**config.mk**
```make
export PLATFORM = asap7
export DESIGN_NAME = mem_port_arbiter
export DESIGN_NICKNAME = d
export VERILOG_FILES = /design/src/rtl/mem_arb_pkg.sv /design/src/rtl/mem_port_arbiter.sv
export SDC_FILE = /design/constraint.sdc
export NUM_CORES = 1
export LEC_CHECK = 0
export BUFFER_PORTS_ARGS = -buffer_cell BUFx4_ASAP7_75t_R
export CAP_MARGIN = 20
export CORE_MARGIN = 2.5
export CORE_UTILIZATION = 54
export CORNER = WC
export CTS_CLUSTER_SIZE = 14
export DETAILED_ROUTE_END_ITERATION = 16
export GPL_ROUTABILITY_DRIVEN = 0
export PLACE_DENSITY = 0.87
export SLEW_MARGIN = 25
export SYNTH_ARGS = -nofsm -noshare
export SYNTH_HDL_FRONTEND = slang
export SYNTH_SLANG_ARGS = --single-unit
```
**constraint.sdc**
```tcl
# times in ps, capacitances in fF
create_clock -name clk -period 1300 [get_ports clk]
set_input_delay 325 -clock clk [delete_from_list [all_inputs] [get_ports clk]]
set_output_delay 325 -clock clk [all_outputs]
set_load 0.5 [all_outputs]
```
**src/rtl/mem_arb_pkg.sv**
```systemverilog
// Shared types for the unified memory-port arbiter: FSM states, requester id
// and the fixed access size used for instruction fetch.
package mem_arb_pkg;

    typedef enum logic [1:0] {
        IDLE = 2'd0,
        REQ  = 2'd1,
        WAIT = 2'd2
    } state_e;

    typedef enum logic {
        SRC_IF   = 1'b0,
        SRC_DATA = 1'b1
    } src_e;

    localparam logic [2:0] FETCH_SIZE = 3'b010;

endpackage

```
**src/rtl/mem_port_arbiter.sv**
```systemverilog
// Arbitrates the single memory port between instruction fetch and the MEM
// stage; one transaction at a time, data first, with a fetch starvation guard.
module mem_port_arbiter
    import mem_arb_pkg::*;
#(
    parameter int WIDTH      = 32,
    parameter int STARVE_MAX = 4
) (
    input  logic                              clk,
    input  logic                              rst,
    input  logic                              if_req,
    input  logic [WIDTH-1:0]                  if_addr,
    output logic [WIDTH-1:0]                  if_rdata,
    output logic                              if_valid,
    input  logic                              d_read,
    input  logic                              d_write,
    input  logic [WIDTH-1:0]                  d_addr,
    input  logic [WIDTH-1:0]                  d_wdata,
    input  logic [2:0]                        d_funct3,
    output logic [WIDTH-1:0]                  d_rdata,
    output logic                              d_done,
    output logic                              mem_req,
    output logic                              mem_we,
    output logic [WIDTH-1:0]                  mem_addr,
    output logic [WIDTH-1:0]                  mem_wdata,
    output logic [2:0]                        mem_size,
    input  logic                              mem_ready,
    input  logic                              mem_rvalid,
    input  logic [WIDTH-1:0]                  mem_rdata,
    output logic                              stall_if,
    output logic                              stall_mem,
    output logic [1:0]                        dbg_state,
    output logic [$clog2(STARVE_MAX+1)-1:0]   dbg_streak
);

    localparam int SW = $clog2(STARVE_MAX + 1);
    localparam logic [SW-1:0] STREAK_MAX = SW'(STARVE_MAX);

    state_e           state_q;
    src_e             src_q;
    logic [SW-1:0]    streak_q;
    logic             mem_req_q;
    logic             mem_we_q;
    logic [WIDTH-1:0] mem_addr_q;
    logic [WIDTH-1:0] mem_wdata_q;
    logic [2:0]       mem_size_q;
    logic [WIDTH-1:0] if_rdata_q;
    logic [WIDTH-1:0] d_rdata_q;
    logic             if_valid_q;
    logic             d_done_q;

    logic d_any;
    logic grant_if;
    logic grant_d;

    assign d_any = d_read | d_write;

    // A requester whose done pulse is high this cycle advances at this edge,
    // so its request is stale and must not be granted again.
    always_comb begin
        grant_if = 1'b0;
        grant_d  = 1'b0;
        if (state_q == IDLE && !if_valid_q && !d_done_q) begin
            if (if_req && (streak_q == STREAK_MAX || !d_any)) begin
                grant_if = 1'b1;
            end else if (d_any) begin
                grant_d = 1'b1;
            end
        end
    end

    // Memory handshake: mem_req holds with stable operands until the cycle
    // mem_ready is seen; the response is the first mem_rvalid after that.
    always_ff @(posedge clk or posedge rst) begin
        if (rst) begin
            state_q     <= IDLE;
            src_q       <= SRC_IF;
            streak_q    <= '0;
            mem_req_q   <= 1'b0;
            mem_we_q    <= 1'b0;
            mem_addr_q  <= '0;
            mem_wdata_q <= '0;
            mem_size_q  <= '0;
            if_rdata_q  <= '0;
            d_rdata_q   <= '0;
            if_valid_q  <= 1'b0;
            d_done_q    <= 1'b0;
        end else begin
            if_valid_q <= 1'b0;
            d_done_q   <= 1'b0;
            case (state_q)
                IDLE: begin
                    if (grant_if) begin
                        state_q     <= REQ;
                        src_q       <= SRC_IF;
                        mem_req_q   <= 1'b1;
                        mem_we_q    <= 1'b0;
                        mem_addr_q  <= if_addr;
                        mem_wdata_q <= '0;
                        mem_size_q  <= FETCH_SIZE;
                        streak_q    <= '0;
                    end else if (grant_d) begin
                        state_q     <= REQ;
                        src_q       <= SRC_DATA;
                        mem_req_q   <= 1'b1;
                        mem_we_q    <= d_write;
                        mem_addr_q  <= d_addr;
                        mem_wdata_q <= d_wdata;
                        mem_size_q  <= d_funct3;
                        if (if_req && streak_q != STREAK_MAX) begin
                            streak_q <= streak_q + 1'b1;
                        end
                    end
                end
                REQ: begin
                    if (mem_ready) begin
                        mem_req_q <= 1'b0;
                        state_q   <= WAIT;
                    end
                end
                WAIT: begin
                    if (mem_rvalid) begin
                        state_q <= IDLE;
                        if (src_q == SRC_IF) begin
                            if_rdata_q <= mem_rdata;
                            if_valid_q <= 1'b1;
                        end else begin
                            if (!mem_we_q) begin
                                d_rdata_q <= mem_rdata;
                            end
                            d_done_q <= 1'b1;
                        end
                    end
                end
                default: state_q <= IDLE;
            endcase
        end
    end

    assign mem_req    = mem_req_q;
    assign mem_we     = mem_we_q;
    assign mem_addr   = mem_addr_q;
    assign mem_wdata  = mem_wdata_q;
    assign mem_size   = mem_size_q;
    assign if_rdata   = if_rdata_q;
    assign if_valid   = if_valid_q;
    assign d_rdata    = d_rdata_q;
    assign d_done     = d_done_q;
    assign stall_if   = if_req & ~if_valid_q;
    assign stall_mem  = d_any & ~d_done_q;
    assign dbg_state  = state_q;
    assign dbg_streak = streak_q;

endmodule

```
==> summary.md, run 1 <==
| Metric | Value |
|---|---|
| Placed Area | between 100 and 150 um^2 |
| Synth warn | 1 |
| Crit. End Element | output port |
| Critical R2R Launch | dbg_state[1]$_DFFE_PP0P_ |
| CTS tree | built |
| Routed via count | 7,103 |
| Seq/Total Area, Yosys | 0.585 |
| Clock root cell | BUFx4 |
| Power per Cell Area | between 4000 and 5000 mW/mm^2 |
| Area growth from synthesis to layout | 46.0% |
| Final setup margin | between 400 and 500 ps |
| Io pins | 280 |
| Tmin final | 803 ps |
| Post-route clock period utilization | 0.618 |
| Avg WL per Cell | 2.42 um |
| Worst Path Required | a little under 1000 ps |
| Cts hold-fix bufs | 0 |
| Startpoint Class | input port |
| Slew headroom | 0.322 |
| Vias in the first global route | between 6,000 and 7,000 |
| Pleak | 1.40 uW |
| Fmax | ~1200 MHz |
| Crit-path max FO | 6 |
| Vias per std cell | 6.42 |
| FFs w/ async S/R, synth | 1.00 |
| Clk Latency, worst-skew pair | 122 ps |
| Clock-pin slew on the worst setup and hold paths | 22 ps |
| Final core occ | 0.811 |
| GRT Util Overall | 0.0976 |
| Yosys reg bits | around 140 |
| Critical Path Start | d_write |
| H-tree depth | 4 |
| VDD IR-drop max | roughly 1300 uV |
| Clock buffer count from CTS | 17 |
| ANT cells | 0 |
| M3 routed WL | 1170 um |
| Routed length on M2 | roughly 740 um |
| Resized cells post-CTS | 0 |
| Die span in y | approximately 18 um |
| Most common cell in the netlist | INVx1 |
| Top_reg_cell synth | DFFASRHQNx1 |
| Top area cells in the synthesized netlist | DFFASRHQNx1, OA21x2, INVx1 |
| DRC violations left | 0 |
| CTS Buffer Depth | 2 |
| Die width | about 18 um |
| Initial Util | 0.555 |
| Post-route cell area | roughly 130 um^2 |
| HP Start | mem_req$_DFFE_PP0P_ |
| Initial DRC Count | 189 |
| Average size of a mapped cell | between 0.15 and 0.2 um^2 |
| Most frequent cells after synthesis | INVx1, DFFASRHQNx1, OA21x2 |
| Std-Cell Rows | 47 |
| Largest net degree at the start of global routing | 65 |
| Fin. Hold Viols | 0 |
| Share of cells above drive strength 1 | 0.515 |
| Post-CTS setup buffers | 0 |
| CTS Sinks | approximately 140 |
| Post-route setup TNS | 0 ps |
| Worst slew pin tran | approximately 220 ps |
| Core ar. | roughly 160 um^2 |
| IO Port Bufs | 279 |
| Largest area contributor in the synthesized netlist | DFFASRHQNx1 |
| Post-synthesis cell type count | 31 |
| WS Path Type | input port to output port |
| Routed wire length | around 2700 um |
| Nets | approximately 1,100 |
| Die footprint | between 300 and 400 um^2 |
| Synth top area share | 0.585 |
| HPWL Detailed | 2140 um |
| Clock skew | between 7 and 8 ps |
| Final setup fails | 0 |
| Tightest Hold Check Type | flip-flop to flip-flop |
| Post-route ant nets | 0 |
| Cell area after synthesis | 91.3 um^2 |
| Max-Cap Viols | 0 |
| M4 WL | about 460 um |
| First-pass GRT wire length | 3870 um |
| Critical Path AT | 478 ps |
| Router iterations before antenna repair | 4 |
| RSZ-0062 raised after global routing | false |
| Gr ovfl total | 0 |
| Synth Instances | 579 |
| Outcome | finished, final reports clean |
| Max Slew Vio Count | 0 |
| DP Worst Slack | ~500 ps |
where the power goes:
part	total, uW	internal (uW)	switching (uW)
Clock	102	63.6	38.7
Combinational	262	163	98.0
Sequential	194	173	21.4
Total	559	399	158
registers in the layout, summed over array words and instances (netlist names):
register,cells
if_valid,1
d_done,1
mem_req,1
mem_addr,32
mem_wdata,32
dbg_streak,3
if_rdata,32
mem_size,3
mem_we,1
src_q,1
d_rdata,32
dbg_state,2
worst paths after layout:
| check | end | slack [ps] | cells after the start |
|---|---|---|---|
| setup reg to reg | mem_addr[27]$_DFFE_PP0P_ | 724 | 5 |
| setup / recovery | stall_mem | 497 | 4 |
| min in group asynchronous | mem_wdata[30]$_DFFE_PP0P_ | 216 | 2 |
| hold reg to reg | mem_req$_DFFE_PP0P_ | 84 | 1 |
| max in group asynchronous | mem_size[2]$_DFFE_PP0P_ | 868 | 5 |
| hold / removal | mem_req$_DFFE_PP0P_ | 84 | 1 |
kinds of logic (layout without fill, tap and decap cells):
group | after synthesis | count (layout) | synth area share
DFF | 141 | 141 | 0.585
AOI/OAI and AO/OA | 147 | 147 | 0.202
other | 1 | 141 | 0.000479
and+or+nand+nor | 113 | 113 | 0.112
buffers and inverters | 177 | 470 | 0.100
critical path, cell delays in order:
cell and delay [ps]:
BUFx4 36, OR2x6 45, AND2x2 33, BUFx4 39
layout make-up:
class | instances | area, um^2
repair buffers | 292 | 30.3
fillers | 763 | 31.1
clock buffers | 26 | 5.02
clock inverters | 6 | 0.496
well taps | 94 | 2.74
inverters | 146 | 6.44
tie cells | 141 | 6.17
flip-flops and latches | 141 | 53.5
multi-input cells | 260 | 28.7
cells in the final DEF (no fill, tap or decap), types with 7 or more instances in the layout:
cell type    instances
BUFx4              280
INVx1              144
DFFASRHQNx1        141
TIEHIx1            141
OA21x2              66
NAND2x1             37
AO22x2              35
OR2x2               32
AND2x2              31
AO221x2             24
BUFx10              23
AO221x1              7
through the flow:
stage / cells / hold slack, ps / total power, uW
detailed placement: 1072 / 84.4 / 459
global placement: 1068 / 83.3 / 454
CTS: 1104 / 84.5 / 562
floorplan: 719 / 80.2 / 347
global route: 1106 / 87.2 / 579
finish: 1106 / 83.9 / 559
metal layers:
metal | track usage | vias up | part of all wire
M1 | - | 2543 | -
M2 | 0.167 | 3702 | 0.27
M3 | 0.178 | 636 | 0.44
M4 | 0.0757 | 220 | 0.17
M5 | 0.0669 | 2 | 0.12
M6 | 0 | 0 | 0
M7 | 0 | - | 0
Note: power is estimated with default switching activity, not from simulation.
==> inputs of run 2 (changes only) <==
Settings changed: CORE_UTILIZATION 54 to 46, PLACE_DENSITY 0.87 to 0.79.
Clock period 1300 ps to 665 ps, I/O delays scaled along.
==> run 2 against run 1 <==
Final cell count rose by 0.45%. Via count fell by 2.4%. Power rose by 90%. Clock power rose by 75%. Worst setup slack got worse by 330 ps. Hold slack got worse by 16 ps.
==> summary.md, run 2 (synthesis results as in run 1) <==
| Metric | Value |
|---|---|
| Outcome | finished, final reports clean |
| M3 routed WL | 1070 um (-8.1%) |
| CTS Buffer Depth | 2 (unchanged) |
| R2R depth | 5 (unchanged) |
| Reg-to-reg setup timing slack | 172 ps (-552 ps) |
| H-tree depth | 4 (unchanged) |
| Post-route clock period utilization | 0.756 |
| Clk Latency, worst-skew pair | 123 ps (about the same) |
| Worst stage delay on the critical path | 109 ps (+65 ps) |
| Gr ovfl total | 0 (unchanged) |
| Critical Path AT | 336 ps (-142 ps) |
| Placed Area | 127 um^2 (about the same) |
| Clock-pin slew on the worst setup and hold paths | 24 ps (+3 ps) |
| Slowest cell on crit path | DFFASRHQNx1 |
| Routed wire length | 2640 um (-1.6%) |
| Max Slew Vio Count | 0 (unchanged) |
| Initial DRC Count | 277 (+47%) |
| HPWL Detailed | 2090 um (-2.2%) |
| Power per Cell Area | 8000 mW/mm^2 (+91%) |
| Clock buffer count from CTS | 17 (unchanged) |
| DP Worst Slack | 117 ps (-381 ps) |
| RSZ-0062 raised after global routing | false |
| Crit Reg-Reg Endpoint | mem_wdata[10]$_DFFE_PP0P_ |
| ANT cells | 0 (unchanged) |
| Post-route ant nets | 0 (unchanged) |
| Max-Cap Viols | 0 (unchanged) |
| CTS Sinks | 141 (unchanged) |
| Slew headroom | 0.370 (+0.0484) |
| Tightest Hold Check Type | input port to async pin |
| Vias per std cell | 6.24 (-2.9%) |
| Io pins | 280 (unchanged) |
| Final setup fails | 0 (unchanged) |
| Most common cell after layout, fill and taps aside | BUFx4 |
| Post-CTS setup buffers | 0 (unchanged) |
| IO Port Bufs | 279 (unchanged) |
| Critical Path Start | dbg_streak[0]$_DFFE_PP0P_ |
| Largest net degree at the start of global routing | 99 (+52%) |
| GRT Util Overall | 0.0872 (-0.0104) |
| Die footprint | 364 um^2 (+12%) |
| Clock skew | 8.51 ps (+1.34 ps) |
| Fmax | roughly 2000 MHz |
| Vias in the first global route | 6,513 (-2.2%) |
| First-pass GRT wire length | 3880 um (+0.26%) |
| Std-Cell Rows | 51 (+8.5%) |
| Pleak | 1.39 uW (-1.1%) |
| Clock root cell | BUFx4 |
| Core ar. | 193 um^2 (+18%) |
| Area growth from synthesis to layout | 45.6% |
| Resized cells post-CTS | 0 (unchanged) |
| Nets | 1,134 (-0.26%) |
| WS Path Type | flip-flop to output port |
| M4 WL | 397 um (-14%) |
| Initial Util | 0.472 (-0.0829) |
| Cell Chain, Critical Path | INVx1 -> BUFx4 |
| Final setup margin | 163 ps (-334 ps) |
| VDD IR-drop max | 2930 uV (+120%) |
| Routed length on M2 | 755 um (+2.6%) |
| Tmin final | roughly 500 ps |
| Die width | 19.1 um (+6.0%) |
| Fin. Hold Viols | 0 (unchanged) |
| Worst Path Required | 499 ps (-476 ps) |
| Commonest non-fill, non-tap cells in the layout | BUFx4, INVx1, DFFASRHQNx1, TIEHIx1, OA21x2 |
| Routed via count | 6,929 (-2.4%) |
| Critical R2R Launch | dbg_state[1]$_DFFE_PP0P_ |
| Post-route setup TNS | 0 ps (unchanged) |
| Share of cells above drive strength 1 | 0.513 (-0.00144) |
| Final core occ | 0.688 (-0.123) |
| Crit. End Element | output port |
| DRC violations left | 0 (unchanged) |
| Die span in y | 19.1 um (+6.0%) |
| Router iterations before antenna repair | 4 (unchanged) |
| Post-route cell area | 133 um^2 (-0.31%) |
| Crit-path max FO | 5 (-1) |
| Startpoint Class | flip-flop |
| CTS tree | built |
| Cts hold-fix bufs | 0 (unchanged) |
| Avg WL per Cell | 2.38 um (-2.0%) |
| Worst slew pin tran | 201 ps (-15.5 ps) |
==> run 2: per-layer routing <==
layer  up-vias  part of all wire  track usage
M1        2537                 -            -
M2        3609              0.29        0.156
M3         550              0.41        0.144
M4         231              0.15       0.0605
M5           2              0.16       0.0793
M6           0                 0            0
M7           -                 0            0
==> run 2: metrics by stage <==
step / power (uW) / hold WS, ps / instances
3_3_place_gp: 890 / 83.4 / 1077
5_1_grt: 1110 / 59.6 / 1111
6_report: 1060 / 67.8 / 1111
2_1_floorplan: 677 / 80.2 / 719
3_5_place_dp: 895 / 83.9 / 1077
4_1_cts: 1080 / 78.3 / 1109
==> run 2: worst max-delay path, delay by kind of cell (launching register included) <==
family / cells / cell delay, ps
buffers and inverters: 2 / 104
DFF: 1 / 109
==> run 2: worst max-delay path by stage <==
stage,to,cells after the start
after floorplan,d_done$_DFF_PP0_,1
after global placement,mem_size[0]$_DFFE_PP0P_,6
after detailed placement,mem_wdata[6]$_DFFE_PP0P_,6
after CTS,dbg_streak[0],2
after global routing,dbg_streak[0],2
final,dbg_streak[0],2
==> run 2: report_power, final <==
group	switching [uW]	leakage, uW	internal [uW]
combinational	188	0.953	318
clock	80.9	0.0937	98.3
sequential	40.3	0.339	337
total	309	1.39	753
==> run 2: area by class of cell <==
type                       count  area [um^2]
multi-input combinational    260         28.7
inverter                     146         6.47
tie                          141         6.17
clock inverter                11         1.24
sequential                   141         53.5
clock buffer                  21         3.79
tap                          102         2.97
timing repair buffer         289         30.2
fill                         997         60.4
